[config.mk]
export PLATFORM = ihp-sg13g2
export DESIGN_NAME = weight_mem_arbiter_flat
export DESIGN_NICKNAME = d
export VERILOG_FILES = /design/src/rtl/weight_mem_arbiter_if.sv /design/src/rtl/weight_mem_arbiter.sv /design/src/flat_wrapper.sv
export SDC_FILE = /design/constraint.sdc
export NUM_CORES = 1
export LEC_CHECK = 0
export BUFFER_PORTS_ARGS = -buffer_cell sg13g2_buf_2
export CELL_PAD_IN_SITES_DETAIL_PLACEMENT = 0
export CELL_PAD_IN_SITES_GLOBAL_PLACEMENT = 1
export CORE_UTILIZATION = 25
export DETAILED_ROUTE_END_ITERATION = 8
export GPL_TIMING_DRIVEN = 0
export MAX_ROUTING_LAYER = Metal4
export PLACE_DENSITY = 0.64
export RECOVER_POWER = 50
export SYNTH_ARGS = -nofsm -noshare
export SYNTH_HDL_FRONTEND = slang
export SYNTH_SLANG_ARGS = --single-unit
[constraint.sdc]
create_clock -name clk -period 2.8 [get_ports clk]
set_input_delay 0.28 -clock clk [delete_from_list [all_inputs] [get_ports clk]]
set_output_delay 0.28 -clock clk [all_outputs]
set_load 0.01 [all_outputs]
[src/rtl/weight_mem_arbiter_if.sv]
`default_nettype none
// ============================================================================
//  Module      : weight_mem_arbiter_if
//  Description : Bundle of the forward-read, weight-update and weight-RAM
//                signals around weight_mem_arbiter.
//                slave  : arbiter side (takes requests and mem_rdata, drives
//                         grants, read results and the RAM address/data/strobe)
//                master : requesters plus RAM side (the arbiter's environment)
//  Signals     : fwd_req/fwd_addr -> fwd_gnt/fwd_rvalid
//                upd_req/upd_we/upd_addr/upd_wdata/upd_lock -> upd_gnt/upd_rvalid
//                rd_data (shared read result), lock_err (sticky timeout flag)
//                mem_addr/mem_wdata/mem_we to the RAM, mem_rdata from the RAM
//  Revision    : 1.0  initial release
// ============================================================================
interface weight_mem_arbiter_if #(
    parameter int DATA_W = 256,
    parameter int ADDR_W = 4
);
    logic              fwd_req;
    logic [ADDR_W-1:0] fwd_addr;
    logic              fwd_gnt;
    logic              fwd_rvalid;

    logic              upd_req;
    logic              upd_we;
    logic [ADDR_W-1:0] upd_addr;
    logic [DATA_W-1:0] upd_wdata;
    logic              upd_lock;
    logic              upd_gnt;
    logic              upd_rvalid;

    logic [DATA_W-1:0] rd_data;
    logic              lock_err;

    logic [ADDR_W-1:0] mem_addr;
    logic [DATA_W-1:0] mem_wdata;
    logic              mem_we;
    logic [DATA_W-1:0] mem_rdata;

    modport slave (
        input  fwd_req, fwd_addr,
        input  upd_req, upd_we, upd_addr, upd_wdata, upd_lock,
        input  mem_rdata,
        output fwd_gnt, fwd_rvalid, upd_gnt, upd_rvalid,
        output rd_data, lock_err,
        output mem_addr, mem_wdata, mem_we
    );

    modport master (
        output fwd_req, fwd_addr,
        output upd_req, upd_we, upd_addr, upd_wdata, upd_lock,
        output mem_rdata,
        input  fwd_gnt, fwd_rvalid, upd_gnt, upd_rvalid,
        input  rd_data, lock_err,
        input  mem_addr, mem_wdata, mem_we
    );
endinterface
`default_nettype wire

[src/rtl/weight_mem_arbiter.sv]
`default_nettype none
// ============================================================================
//  Module      : weight_mem_arbiter
//  Description : Two-requester arbiter for a single-port weight RAM.
//                The forward-pass engine issues reads; the weight-update
//                engine issues reads/writes and may lock the RAM across
//                consecutive accesses (read-modify-write). Grants are
//                combinational (zero-cycle); ties are resolved round-robin
//                and a lock is bounded to LOCK_MAX cycles, after which
//                lock_err is set (sticky until reset).
//  Ports       : clk, reset (synchronous, active-high)
//                bus : weight_mem_arbiter_if.slave (requests, grants,
//                      read results, RAM address/data/strobe)
//  Parameters  : DATA_W, ADDR_W, LOCK_MAX (1..15, lock counter is 4 bits)
//  Revision    : 1.0  initial release
// ============================================================================
module weight_mem_arbiter #(
    parameter int DATA_W   = 256,
    parameter int ADDR_W   = 4,
    parameter int LOCK_MAX = 15
) (
    input  wire logic             clk,
    input  wire logic             reset,
    weight_mem_arbiter_if.slave   bus
);

    typedef enum logic [1:0] {
        S_IDLE     = 2'd0,
        S_LAST_FWD = 2'd1,
        S_LAST_UPD = 2'd2,
        S_LOCKED   = 2'd3
    } state_t;

    localparam logic [4:0] c_LOCK_MAX = 5'(LOCK_MAX);

    state_t            r_state;
    state_t            w_state_nxt;
    logic [3:0]        r_lock_cnt;
    logic              r_lock_blk;     // upd_lock ignored after a timeout until it drops
    logic              r_lock_err;
    logic              r_fwd_rvalid;
    logic              r_upd_rvalid;
    logic [DATA_W-1:0] r_rd_data;
    logic [ADDR_W-1:0] r_mem_addr;
    logic [DATA_W-1:0] r_mem_wdata;

    logic              w_fwd_gnt;
    logic              w_upd_gnt;
    logic              w_lock_req;
    logic              w_timeout;
    logic              w_fwd_wins;

    // The counter holds the number of LOCKED cycles already completed, so
    // the timeout fires in the LOCK_MAX-th locked cycle.
    assign w_timeout  = (r_state == S_LOCKED) &&
                        (({1'b0, r_lock_cnt} + 5'd1) == c_LOCK_MAX);
    assign w_lock_req = bus.upd_lock & ~r_lock_blk;

    // Forward wins when it is alone, or on a tie unless it was served last.
    assign w_fwd_wins = bus.fwd_req && (!bus.upd_req || (r_state != S_LAST_FWD));

    // ------------------------------------------------------------------
    // Next-state and grant logic
    // ------------------------------------------------------------------
    always_comb begin
        w_fwd_gnt   = 1'b0;
        w_upd_gnt   = 1'b0;
        w_state_nxt = r_state;
        case (r_state)
            S_LOCKED: begin
                w_upd_gnt = bus.upd_req;
                if (w_timeout || !bus.upd_lock) begin
                    w_state_nxt = S_LAST_UPD;
                end
            end
            default: begin
                if (w_fwd_wins) begin
                    w_fwd_gnt   = 1'b1;
                    w_state_nxt = S_LAST_FWD;
                end else if (bus.upd_req) begin
                    w_upd_gnt   = 1'b1;
                    w_state_nxt = w_lock_req ? S_LOCKED : S_LAST_UPD;
                end
            end
        endcase
        // Reset masks grants immediately so nothing reaches the RAM in the
        // reset cycle itself.
        if (reset) begin
            w_fwd_gnt   = 1'b0;
            w_upd_gnt   = 1'b0;
            w_state_nxt = S_IDLE;
        end
    end

    // ------------------------------------------------------------------
    // State and datapath registers
    // ------------------------------------------------------------------
    always_ff @(posedge clk) begin
        if (reset) begin
            r_state      <= S_IDLE;
            r_lock_cnt   <= 4'd0;
            r_lock_blk   <= 1'b0;
            r_lock_err   <= 1'b0;
            r_fwd_rvalid <= 1'b0;
            r_upd_rvalid <= 1'b0;
            r_rd_data    <= '0;
            r_mem_addr   <= '0;
            r_mem_wdata  <= '0;
        end else begin
            r_state    <= w_state_nxt;
            r_lock_cnt <= (r_state == S_LOCKED) ? (r_lock_cnt + 4'd1) : 4'd0;

            if (w_timeout && bus.upd_lock) begin
                r_lock_blk <= 1'b1;
            end else if (!bus.upd_lock) begin
                r_lock_blk <= 1'b0;
            end

            if (w_timeout) begin
                r_lock_err <= 1'b1;
            end

            r_fwd_rvalid <= w_fwd_gnt;
            r_upd_rvalid <= w_upd_gnt & ~bus.upd_we;
            if (w_fwd_gnt || (w_upd_gnt && !bus.upd_we)) begin
                r_rd_data <= bus.mem_rdata;
            end

            if (w_fwd_gnt) begin
                r_mem_addr <= bus.fwd_addr;
            end else if (w_upd_gnt) begin
                r_mem_addr  <= bus.upd_addr;
                r_mem_wdata <= bus.upd_wdata;
            end
        end
    end

    // ------------------------------------------------------------------
    // Outputs. Registered results are masked while reset is high so a
    // read granted just before reset never shows its rvalid.
    // ------------------------------------------------------------------
    assign bus.fwd_gnt    = w_fwd_gnt;
    assign bus.upd_gnt    = w_upd_gnt;
    assign bus.mem_we     = w_upd_gnt & bus.upd_we;
    assign bus.mem_addr   = reset     ? '0           :
                            w_fwd_gnt ? bus.fwd_addr :
                            w_upd_gnt ? bus.upd_addr : r_mem_addr;
    assign bus.mem_wdata  = reset     ? '0            :
                            w_upd_gnt ? bus.upd_wdata : r_mem_wdata;
    assign bus.fwd_rvalid = r_fwd_rvalid & ~reset;
    assign bus.upd_rvalid = r_upd_rvalid & ~reset;
    assign bus.rd_data    = reset ? '0 : r_rd_data;
    assign bus.lock_err   = r_lock_err & ~reset;

endmodule
`default_nettype wire

[src/flat_wrapper.sv]
// flat-port wrapper written by rule: the top's interface ports become plain ports
module weight_mem_arbiter_flat 
#(
    parameter int DATA_W   = 256,
    parameter int ADDR_W   = 4,
    parameter int LOCK_MAX = 15
)
  (clk, reset, bus_fwd_req, bus_fwd_addr, bus_upd_req, bus_upd_we, bus_upd_addr, bus_upd_wdata, bus_upd_lock, bus_mem_rdata, bus_fwd_gnt, bus_fwd_rvalid, bus_upd_gnt, bus_upd_rvalid, bus_rd_data, bus_lock_err, bus_mem_addr, bus_mem_wdata, bus_mem_we);
  weight_mem_arbiter_if #(.DATA_W(DATA_W), .ADDR_W(ADDR_W)) bus_i ();
  input  wire logic clk;
  input  wire logic reset;
  input wire logic [$bits(bus_i.fwd_req)-1:0] bus_fwd_req;
  input wire logic [$bits(bus_i.fwd_addr)-1:0] bus_fwd_addr;
  input wire logic [$bits(bus_i.upd_req)-1:0] bus_upd_req;
  input wire logic [$bits(bus_i.upd_we)-1:0] bus_upd_we;
  input wire logic [$bits(bus_i.upd_addr)-1:0] bus_upd_addr;
  input wire logic [$bits(bus_i.upd_wdata)-1:0] bus_upd_wdata;
  input wire logic [$bits(bus_i.upd_lock)-1:0] bus_upd_lock;
  input wire logic [$bits(bus_i.mem_rdata)-1:0] bus_mem_rdata;
  output wire logic [$bits(bus_i.fwd_gnt)-1:0] bus_fwd_gnt;
  output wire logic [$bits(bus_i.fwd_rvalid)-1:0] bus_fwd_rvalid;
  output wire logic [$bits(bus_i.upd_gnt)-1:0] bus_upd_gnt;
  output wire logic [$bits(bus_i.upd_rvalid)-1:0] bus_upd_rvalid;
  output wire logic [$bits(bus_i.rd_data)-1:0] bus_rd_data;
  output wire logic [$bits(bus_i.lock_err)-1:0] bus_lock_err;
  output wire logic [$bits(bus_i.mem_addr)-1:0] bus_mem_addr;
  output wire logic [$bits(bus_i.mem_wdata)-1:0] bus_mem_wdata;
  output wire logic [$bits(bus_i.mem_we)-1:0] bus_mem_we;
  assign bus_i.fwd_req = bus_fwd_req;
  assign bus_i.fwd_addr = bus_fwd_addr;
  assign bus_i.upd_req = bus_upd_req;
  assign bus_i.upd_we = bus_upd_we;
  assign bus_i.upd_addr = bus_upd_addr;
  assign bus_i.upd_wdata = bus_upd_wdata;
  assign bus_i.upd_lock = bus_upd_lock;
  assign bus_i.mem_rdata = bus_mem_rdata;
  assign bus_fwd_gnt = bus_i.fwd_gnt;
  assign bus_fwd_rvalid = bus_i.fwd_rvalid;
  assign bus_upd_gnt = bus_i.upd_gnt;
  assign bus_upd_rvalid = bus_i.upd_rvalid;
  assign bus_rd_data = bus_i.rd_data;
  assign bus_lock_err = bus_i.lock_err;
  assign bus_mem_addr = bus_i.mem_addr;
  assign bus_mem_wdata = bus_i.mem_wdata;
  assign bus_mem_we = bus_i.mem_we;
  weight_mem_arbiter #(.DATA_W(DATA_W), .ADDR_W(ADDR_W), .LOCK_MAX(LOCK_MAX)) u_core (.clk(clk), .reset(reset), .bus(bus_i));
endmodule
==> flow_summary_export.csv, run 1 <==
group,metric,value,unit
run_status,status,"finished, violations left",
run_status,violations,"max-fanout violations",
grt,antenna_found_initial,15,
timing,post-route-min-period,2.582,ns
logic_synthesis,synth_common_cells,"526 x dfrbpq_1, 520 x nor2b_1, 512 x mux2_1, 259 x nand2_1",
logic_synthesis,synth_cells,2589,
timing,report.final.hold_viol_count,0,
final_layout,final_area,0.07593,mm^2
floorplanning,taps,0,
placement,placed_cell_area,0.06472,mm^2
placement,routabilityCongestion,0.8226,
grt,grt_remaining_overflow,0,
floorplanning,die_x,482.3,um
power_and_ir_drop,switching_share,0.1880,
grt,grt_max_degree,17,
logic_synthesis,ys_top_cells_by_area,"dfrbpq_1 52%, mux2_1 19%, nor2b_1 9.4%",
logic_synthesis,ys_ff_latch,526,
power_and_ir_drop,peakVddDrop,6725,uV
timing,holdWs,0.1234,ns
timing,tightest_slew,0.5275,ns
power_and_ir_drop,p_int,0.01746,W
timing,setup_viol,0,
clock_network,clock_sinks,526,
logic_synthesis,synth_warnings,1,
grt,grt_pass1_wl,233200,um
clock_network,htree_levels,4,
drt,routedWlPerCell,36.52,um
logic_synthesis,synth_seq_area_share,0.5151,
floorplanning,num_rows,117,
timing,rsz0062_at_grt,"false",
clock_network,cts_tree,"built",
final_layout,syn_to_final_growth,51.80,%
timing,drv_fanout,1,
final_layout,nNetsFinal,5422,
clock_network,clock_latency,0.40,ns
placement,portBuffers,1044,
power_and_ir_drop,p_seq_frac,0.506,
floorplanning,ios,1048,
critical_path,path_max_fanout,8,
floorplanning,start_util,0.2531,
final_layout,drive_above_1_share,0.2127,
final_layout,register_area,0.02577,mm^2
placement,place_hpwl,148100,um
floorplanning,fp.dieArea,0.2326,mm^2
drt,viasPerCell,5.152,
logic_synthesis,synth_ff_type,"dfrbpq_1",
power_and_ir_drop,powerDensity,283.4,mW/mm^2
final_layout,multi_input_area,0.02095,mm^2
clock_network,cts_buffers,83,
critical_path,cp-start-kind,"input pin",
timing,skew,0.05250,ns
power_and_ir_drop,switchingPower,0.004046,W
drt,firstDrtPassIters,5,
drt,drt_wl_total,179500,um
drt,antenna_left,0,
power_and_ir_drop,combPwrFrac,0.138,
clock_network,root_buffer,"buf_16",
floorplanning,die_h,482.3,um
logic_synthesis,avgSynthCellArea,19.32,um^2
final_layout,fillers,12470,
clock_network,clockBufferDepth,3,
logic_synthesis,yosysUniqueCellTypes,24,
timing,max-slew-margin-rel,0.7896,
drt,drtIter0Drc,1347,
timing,max_freq,387.3,MHz
job,drv_cap,0,
timing,drv_slew,0,
grt,grt_pass1_vias,25250,
critical_path,critPathCaptureType,"flip-flop",
critical_path,crit_required,3.01,ns
logic_synthesis,syn_area,0.05002,mm^2
critical_path,cp.arrival,2.79,ns
floorplanning,core-area,0.1976,mm^2
drt,via_count,25330,
hold_path,hp-class,"in -> reg",
logic_synthesis,yosysMostFrequentCell,"dfrbpq_1",
logic_synthesis,synth.largest_area_cell,"dfrbpq_1",
logic_synthesis,netlist.area_leader.share,0.5151,
critical_path,path_class,"in -> reg",
timing,finalCritPeriodShare,0.9220,
power_and_ir_drop,pwr-share-clk,0.356,
power_and_ir_drop,cellLeakagePower,8170,nW
clock_network,cts.clk_slew.worst_paths,0.03,ns
grt,grt_usage,0.1293,
drt,drc_errors,0,
==> critical path, stage by stage <==
cell,delay (ns)
dlygate4sd3_1,0.39
buf_1,0.15
o21ai_1,0.08
buf_4,0.11
a22oi_1,0.16
buf_4,0.17
buf_16,0.08
buf_1,0.41
buf_16,0.19
buf_2,0.28
buf_16,0.15
buf_1,0.22
o21ai_1,0.12
==> cells by family after synthesis <==
kind of cell              Yosys count  synth area share
buffers and inverters             216           0.06598
muxes                             512            0.1857
other                               1         0.0001451
and+or+nand+nor                  1061            0.1825
DFF                               526            0.5151
xor gates and xnor gates            3         0.0008705
AOI/OAI and AO/OA                 270           0.04965
==> cell type report <==
type / instances / area share
clock buffer: 97 / 0.05794
inverter: 5 / 0.0003584
buffer: 211 / 0.03809
clock inverter: 1 / 0.00009558
sequential: 526 / 0.3393
tie: 526 / 0.05027
multi-input combinational: 1846 / 0.2759
antenna: 7 / 0.0005018
timing repair buffer: 1697 / 0.2375
==> stage by stage <==
step	utilization	TNS, ns	std cells	setup WS, ns	total power (W)
finish	0.3842	0	4916	0.2183	0.02152
global route	0.3842	0	4916	0.08286	0.02224
CTS	0.3539	0	4501	0.06014	0.02133
detailed placement	0.3275	-3.974	4353	-0.1270	0.01356
global placement	0.3203	0	4158	0.9872	0.01344
floorplan	-	0	3114	1.512	0.01241
==> power groups by stage <==
stage	clock network (W)	logic [W]	registers, W
floorplan	0	0.00146	0.0109
global placement	0	0.00248	0.0110
detailed placement	0	0.00259	0.0110
CTS	0.00779	0.00265	0.0109
global route	0.00813	0.00321	0.0109
finish	0.00766	0.00297	0.0109
==> worst paths after layout <==
kind | depth (start not counted) | slack [ns] | endpoint | startpoint
worst max register to register | 11 | 0.48 | u_core.r_rd_data[248]$_SDFFE_PP0P_ | u_core.r_state[1]$_SDFFE_PP0P_
worst max-delay path | 13 | 0.22 | u_core.r_rd_data[248]$_SDFFE_PP0P_ | bus_upd_req
worst min-delay path | 3 | 0.12 | u_core.r_rd_data[115]$_SDFFE_PP0P_ | bus_mem_rdata[115]
worst min register to register | 2 | 0.29 | u_core.r_lock_blk$_SDFFE_PP0P_ | u_core.r_lock_blk$_SDFFE_PP0P_
==> what timing repair did <==
item                       4_1_cts  5_1_grt
setup buffers                    0        0
setup endpoints to repair        0       58
hold endpoints to repair        50      408
gates resized for setup          0        2
hold buffers                    50      408
==> cells in the final DEF, fill, tap and decap left out, types with 2 or more instances in the layout <==
cell             n
a21oi_1          5
a221oi_1         5
and2_1           3
antennanp        7
buf_1          505
buf_16         115
buf_2          866
buf_4           36
buf_8           25
dfrbpq_1       526
dlygate4sd3_1  458
inv_1            5
mux2_1         512
nand2_1        259
nand2b_1       258
nor2_1          14
nor2b_1        520
nor3_1           5
o21ai_1        258
tiehi          526
xor2_1           2
==> state kept, by name (all words and copies together), names as in the netlist <==
register and flops:
u_core.r_mem_wdata 256, u_core.r_lock_cnt 4, u_core.r_lock_blk 1, u_core.r_lock_err 1
u_core.r_fwd_rvalid 1, u_core.r_upd_rvalid 1, u_core.r_rd_data 256, u_core.r_mem_addr 4
u_core.r_state 2
==> per-layer routing <==
layer	global-route usage	wire length [um]	up-vias
Metal1	-	-	13100
Metal2	0.2206	93950	11860
Metal3	0.1591	82210	369
Metal4	0.001015	3386	0
Metal5	-	0	-
Power figures use the tool's default switching activity.
==> run 2: changes to the inputs <==
- CORE_ASPECT_RATIO: unset -> 1.2
- SKIP_CTS_REPAIR_TIMING: unset -> 1
==> flow_summary_export.csv, run 2 (synthesized netlist as in run 1, its figures left out) <==
group,metric,value,unit
critical_path,rr_startpoint,"u_core.r_state[1]$_SDFFE_PP0P_",
final_layout,layout_common_cells,"877 x buf_2, 526 x dfrbpq_1, 526 x tiehi",
floorplanning,start_util,0.2514,
power_and_ir_drop,peakVddDrop,6848,uV
drt,route.metal4.wl,2690,um
power_and_ir_drop,p_total,0.02108,W
drt,firstDrtPassIters,5,
clock_network,clock_latency,0.35,ns
critical_path,r2r_end,"u_core.r_rd_data[200]$_SDFFE_PP0P_",
critical_path,reg2reg_depth,11,
drt,wl_metal3,90220,um
power_and_ir_drop,combPwrFrac,0.121,
drt,drt_wl_total,180700,um
timing,max_freq,409.7,MHz
critical_path,slowest_stage,"buf_1",
floorplanning,num_rows,129,
final_layout,syn_to_final_growth,36.91,%
critical_path,cp.arrival,2.66,ns
final_layout,final_common_cell,"buf_2",
run_status,status,"finished, violations left",
clock_network,htree_levels,4,
clock_network,clock_sinks,526,
drt,viasPerCell,5.231,
grt,grt_pass1_wl,239500,um
placement,dpl.cell_count,4353,
critical_path,path_class,"in -> reg",
floorplanning,taps,0,
timing,rsz0062_at_grt,"false",
final_layout,final_cells,4460,
job,drv_cap,0,
clock_network,root_buffer,"buf_16",
critical_path,cp-start-kind,"input pin",
final_layout,drive_above_1_share,0.2359,
clock_network,clockBufferDepth,3,
critical_path,slowest_delay,0.53,ns
power_and_ir_drop,cellLeakagePower,8548,nW
grt,antenna_found_initial,9,
timing,tns,0,ns
timing,finalCritPeriodShare,0.8717,
drt,dr.max_layer_used,"Metal4",
clock_network,cts.clk_slew.worst_paths,0.03,ns
floorplanning,core-area,0.1989,mm^2
drt,via_count,23330,
drt,drt-metal2-wl,87750,um
floorplanning,ios,1048,
drt,drtIter0Drc,1033,
drt,drc_errors,0,
power_and_ir_drop,powerDensity,307.9,mW/mm^2
critical_path,path_cells,"dlygate4sd3_1 -> buf_2 -> inv_1 -> a22oi_1 -> buf_4 -> buf_16 -> buf_1 -> buf_16 -> buf_1 -> buf_16 -> buf_1 -> o21ai_1",
timing,post-route-min-period,2.441,ns
drt,antenna_left,0,
placement,place_hpwl,154900,um
power_and_ir_drop,pwr-share-clk,0.362,
power_and_ir_drop,p_int,0.01713,W
power_and_ir_drop,p_seq_frac,0.516,
grt,grt_max_degree,17,
clock_network,cts_buffers,83,
critical_path,cp_top_family,"buffers and inverters",
run_status,violations,"max-fanout violations",
timing,skew,0.006948,ns
placement,portBuffers,1044,
power_and_ir_drop,switching_share,0.1870,
timing,holdWs,0.1033,ns
hold_path,hp-class,"in -> reg",
grt,grt_usage,0.1340,
timing,report.final.hold_viol_count,0,
timing,drv_fanout,1,
clock_network,cts_tree,"built",
grt,grt_remaining_overflow,0,
critical_path,path_max_fanout,8,
floorplanning,fp.dieArea,0.2328,mm^2
timing,setup_viol,0,
placement,routabilityCongestion,0.8834,
critical_path,crit_required,3.02,ns
final_layout,fillers,13090,
final_layout,nNetsFinal,4968,
critical_path,reg2reg_slack,0.44,ns
floorplanning,die_x,443.3,um
final_layout,largest_registers,"u_core.r_mem_wdata (256), u_core.r_rd_data (256)",
grt,grt_pass1_vias,25150,
timing,drv_slew,0,
drt,routedWlPerCell,40.51,um
floorplanning,die_h,525.0,um
critical_path,cp.depth,12,
critical_path,worst-path-buf-inv,10,
critical_path,critPathCaptureType,"flip-flop",
critical_path,startpoint,"bus_upd_we",
critical_path,critPathCapture,"u_core.r_rd_data[200]$_SDFFE_PP0P_",
timing,max-slew-margin-rel,0.6940,
timing,tightest_slew,0.7671,ns
power_and_ir_drop,switchingPower,0.003942,W
## run 2: worst reg2reg max path: stages (launching register included)
cell	delay (ns)
dfrbpq_1	0.19
o21ai_1	0.07
buf_1	0.12
a22oi_1	0.12
buf_4	0.15
buf_16	0.08
buf_1	0.27
buf_16	0.16
buf_1	0.53
buf_16	0.22
buf_1	0.22
o21ai_1	0.11
## run 2: how the worst min path moves through the flow
stage | from | endpoint | depth (start not counted)
after floorplan | u_core.r_lock_err$_SDFFE_PP0P_ | u_core.r_lock_err$_SDFFE_PP0P_ | 2
after global placement | u_core.r_lock_err$_SDFFE_PP0P_ | u_core.r_lock_err$_SDFFE_PP0P_ | 2
after detailed placement | u_core.r_lock_blk$_SDFFE_PP0P_ | u_core.r_lock_blk$_SDFFE_PP0P_ | 2
after CTS | bus_upd_we | u_core.r_upd_rvalid$_SDFF_PP0_ | 2
after global routing | bus_mem_rdata[208] | u_core.r_rd_data[208]$_SDFFE_PP0P_ | 3
final | bus_mem_rdata[143] | u_core.r_rd_data[143]$_SDFFE_PP0P_ | 3
## run 2: metrics by stage
step                      cell area (um^2)  utilization  worst slack (ns)
after floorplan                      53830            -             1.512
after global placement               63300       0.3182            0.9233
after detailed placement             64720       0.3253           0.09870
after CTS                            69130       0.3475           0.01732
after global routing                 68480       0.3442           0.06509
final                                68480       0.3442            0.3592
## run 2: final cells by class
class                   instances  area, um^2  area share
plain buffers                 211        2847     0.04157
flip-flops and latches        526       25770      0.3763
repair buffers               1243       10640      0.1554
multi-input cells            1846       20950      0.3059
diodes                          5       27.22   0.0003974
inverters                       5       27.22   0.0003974
clock buffers                  97        4400     0.06425
tie cells                     526        3817     0.05574
clock inverters                 1       7.258   0.0001060
## run 2: power groups by stage
stage,clock (W),combinational (W),sequential [W]
2_1_floorplan,0,0.00146,0.0109
3_3_place_gp,0,0.00251,0.0110
3_5_place_dp,0,0.00262,0.0110
4_1_cts,0.00772,0.00263,0.0109
5_1_grt,0.00800,0.00278,0.0109
6_report,0.00764,0.00256,0.0109
## run 2: routing by layer
metal   GRT usage  vias to the layer above
Metal5          -                        -
Metal4   0.001359                        0
Metal3     0.1745                      282
Metal2     0.2162                    10860
Metal1          -                    12190
==> run 3: changes to the inputs <==
- PLACE_DENSITY: 0.64 -> 0.53
==> flow_summary_export.csv, run 3 (synthesized netlist as in run 1, its figures left out) <==
group,metric,value,unit
timing,post-route-min-period,2.471,ns
clock_network,cts_tree,"built",
final_layout,final_common_cell,"buf_2",
floorplanning,fp.dieArea,0.2328,mm^2
grt,grt_usage,0.1351,
final_layout,final_area,0.06872,mm^2
timing,tns,0,ns
critical_path,cp-start-kind,"flip-flop",
placement,placed_cell_area,0.06472,mm^2
clock_network,htree_levels,4,
placement,place_ws,0.06942,ns
critical_path,crit_required,3.02,ns
power_and_ir_drop,powerDensity,307.2,mW/mm^2
run_status,violations,"max-fanout violations",
critical_path,path_cells,"o21ai_1 -> buf_4 -> a22oi_1 -> buf_4 -> buf_16 -> buf_1 -> buf_1 -> buf_1 -> buf_1 -> o21ai_1",
drt,drtIter0Drc,975,
floorplanning,num_rows,129,
timing,drv_slew,0,
timing,skew,0.01902,ns
final_layout,largest_registers,"u_core.r_mem_wdata (256), u_core.r_rd_data (256)",
timing,max-slew-margin-rel,0.7143,
clock_network,root_buffer,"buf_16",
drt,viasPerCell,5.147,
placement,place_hpwl,154600,um
critical_path,path_common_cell,"buf_1",
final_layout,drive_above_1_share,0.2260,
drt,drc_errors,0,
placement,routabilityCongestion,0.8307,
drt,drt_wl_total,181900,um
hold_path,hp-class,"in -> reg",
floorplanning,die_x,443.3,um
floorplanning,start_util,0.2514,
grt,grt_max_degree,17,
final_layout,syn_to_final_growth,37.37,%
clock_network,cts_buffers,83,
clock_network,clock_latency,0.36,ns
drt,antenna_left,0,
drt,routedWlPerCell,40.50,um
grt,grt_pass1_wl,241000,um
floorplanning,core-area,0.1989,mm^2
critical_path,cp.arrival,2.69,ns
final_layout,layout_common_cells,"854 x buf_2, 531 x buf_1, 526 x dfrbpq_1, 526 x tiehi, 520 x nor2b_1",
timing,drv_fanout,1,
placement,portBuffers,1044,
power_and_ir_drop,peakVddDrop,4941,uV
critical_path,worst-path-buf-inv,7,
placement,dpl.cell_count,4353,
grt,grt_pass1_vias,25030,
floorplanning,taps,0,
critical_path,cp.depth,10,
timing,finalCritPeriodShare,0.8823,
timing,max_freq,404.8,MHz
run_status,status,"finished, violations left",
floorplanning,die_h,525.0,um
clock_network,clock_sinks,526,
clock_network,cts.clk_slew.worst_paths,0.03,ns
final_layout,fillers,13140,
timing,fin_ws,0.3295,ns
grt,antenna_found_initial,4,
hold_path,hold_depth,2,
final_layout,nNetsFinal,5000,
timing,rsz0062_at_grt,"false",
timing,tightest_slew,0.7163,ns
critical_path,slowest_delay,0.62,ns
critical_path,cp_top_family,"buffers and inverters",
power_and_ir_drop,cellLeakagePower,8523,nW
final_layout,final_cells,4491,
timing,setup_viol,0,
critical_path,path_max_fanout,8,
timing,report.final.hold_viol_count,0,
floorplanning,ios,1048,
clock_network,clockBufferDepth,3,
critical_path,path_class,"reg -> reg",
critical_path,reg2reg_depth,10,
drt,via_count,23120,
grt,grt_remaining_overflow,0,
critical_path,slowest_stage,"buf_1",
critical_path,critPathCaptureType,"flip-flop",
job,drv_cap,0,
drt,firstDrtPassIters,4,
run 3: cell types whose count changed in the layout (fill, tap and decap cells not counted):
cell	before	now
buf_1	496	531
dlygate4sd3_1	4	36
buf_2	877	854
buf_8	25	15
buf_16	114	112
a21oi_1	5	6
a21oi_2	1	0
antennanp	5	4
buf_4	33	32
dlygate4sd2_1	2	3
run 3: worst reg2reg max path, stage by stage, from the launching register on:
cell and delay, ns:
dfrbpq_1 0.20, o21ai_1 0.08, buf_4 0.10, a22oi_1 0.16, buf_4 0.17, buf_16 0.08, buf_1 0.28, buf_1 0.63
buf_1 0.27, buf_1 0.25, o21ai_1 0.13
run 3: worst paths after layout:
kind	from	endpoint	slack [ns]
worst max register to register	u_core.r_state[1]$_SDFFE_PP0P_	u_core.r_rd_data[106]$_SDFFE_PP0P_	0.33
worst min-delay path	bus_upd_we	u_core.r_upd_rvalid$_SDFF_PP0_	0.07
worst min register to register	u_core.r_lock_blk$_SDFFE_PP0P_	u_core.r_lock_blk$_SDFFE_PP0P_	0.28
worst max-delay path	u_core.r_state[1]$_SDFFE_PP0P_	u_core.r_rd_data[106]$_SDFFE_PP0P_	0.33
run 3: power by group:
part           total (W)  internal (W)  switching [W]
combinational    0.00254       0.00128        0.00126
sequential        0.0109        0.0108      0.0000603
clock            0.00769       0.00503        0.00266
run 3: final cells by class:
class | instances | area, um^2 | share of cell area
Timing Repair Buffer | 1275 | 11130 | 0.1619
Multi-Input combinational cell | 1846 | 20940 | 0.3048
Sequential cell | 526 | 25770 | 0.3750
Tie cell | 526 | 3817 | 0.05556
Antenna cell | 4 | 21.77 | 0.0003169
Buffer | 211 | 2605 | 0.03792
Clock inverter | 1 | 7.258 | 0.0001056
Inverter | 5 | 27.22 | 0.0003961
Clock buffer | 97 | 4400 | 0.06403
run 3: metal layers:
| layer | GRT usage | wire (um) | vias up |
|---|---|---|---|
| Metal1 | - | - | 12230 |
| Metal2 | 0.2127 | 87340 | 10730 |
| Metal3 | 0.1810 | 93160 | 156 |
| Metal4 | 0.0005363 | 1402 | 0 |
| Metal5 | - | 0 | - |
run 3: metrics by stage:
| stage | hold WS [ns] | total power (W) | utilization |
|---|---|---|---|
| after floorplan | 0.2596 | 0.01241 | - |
| after global routing | 0.0001888 | 0.02176 | 0.3454 |
| final | 0.07135 | 0.02111 | 0.3454 |
| after detailed placement | 0.2758 | 0.01357 | 0.3253 |
| after global placement | 0.2712 | 0.01346 | 0.3182 |
| after CTS | -0.02803 | 0.02129 | 0.3475 |
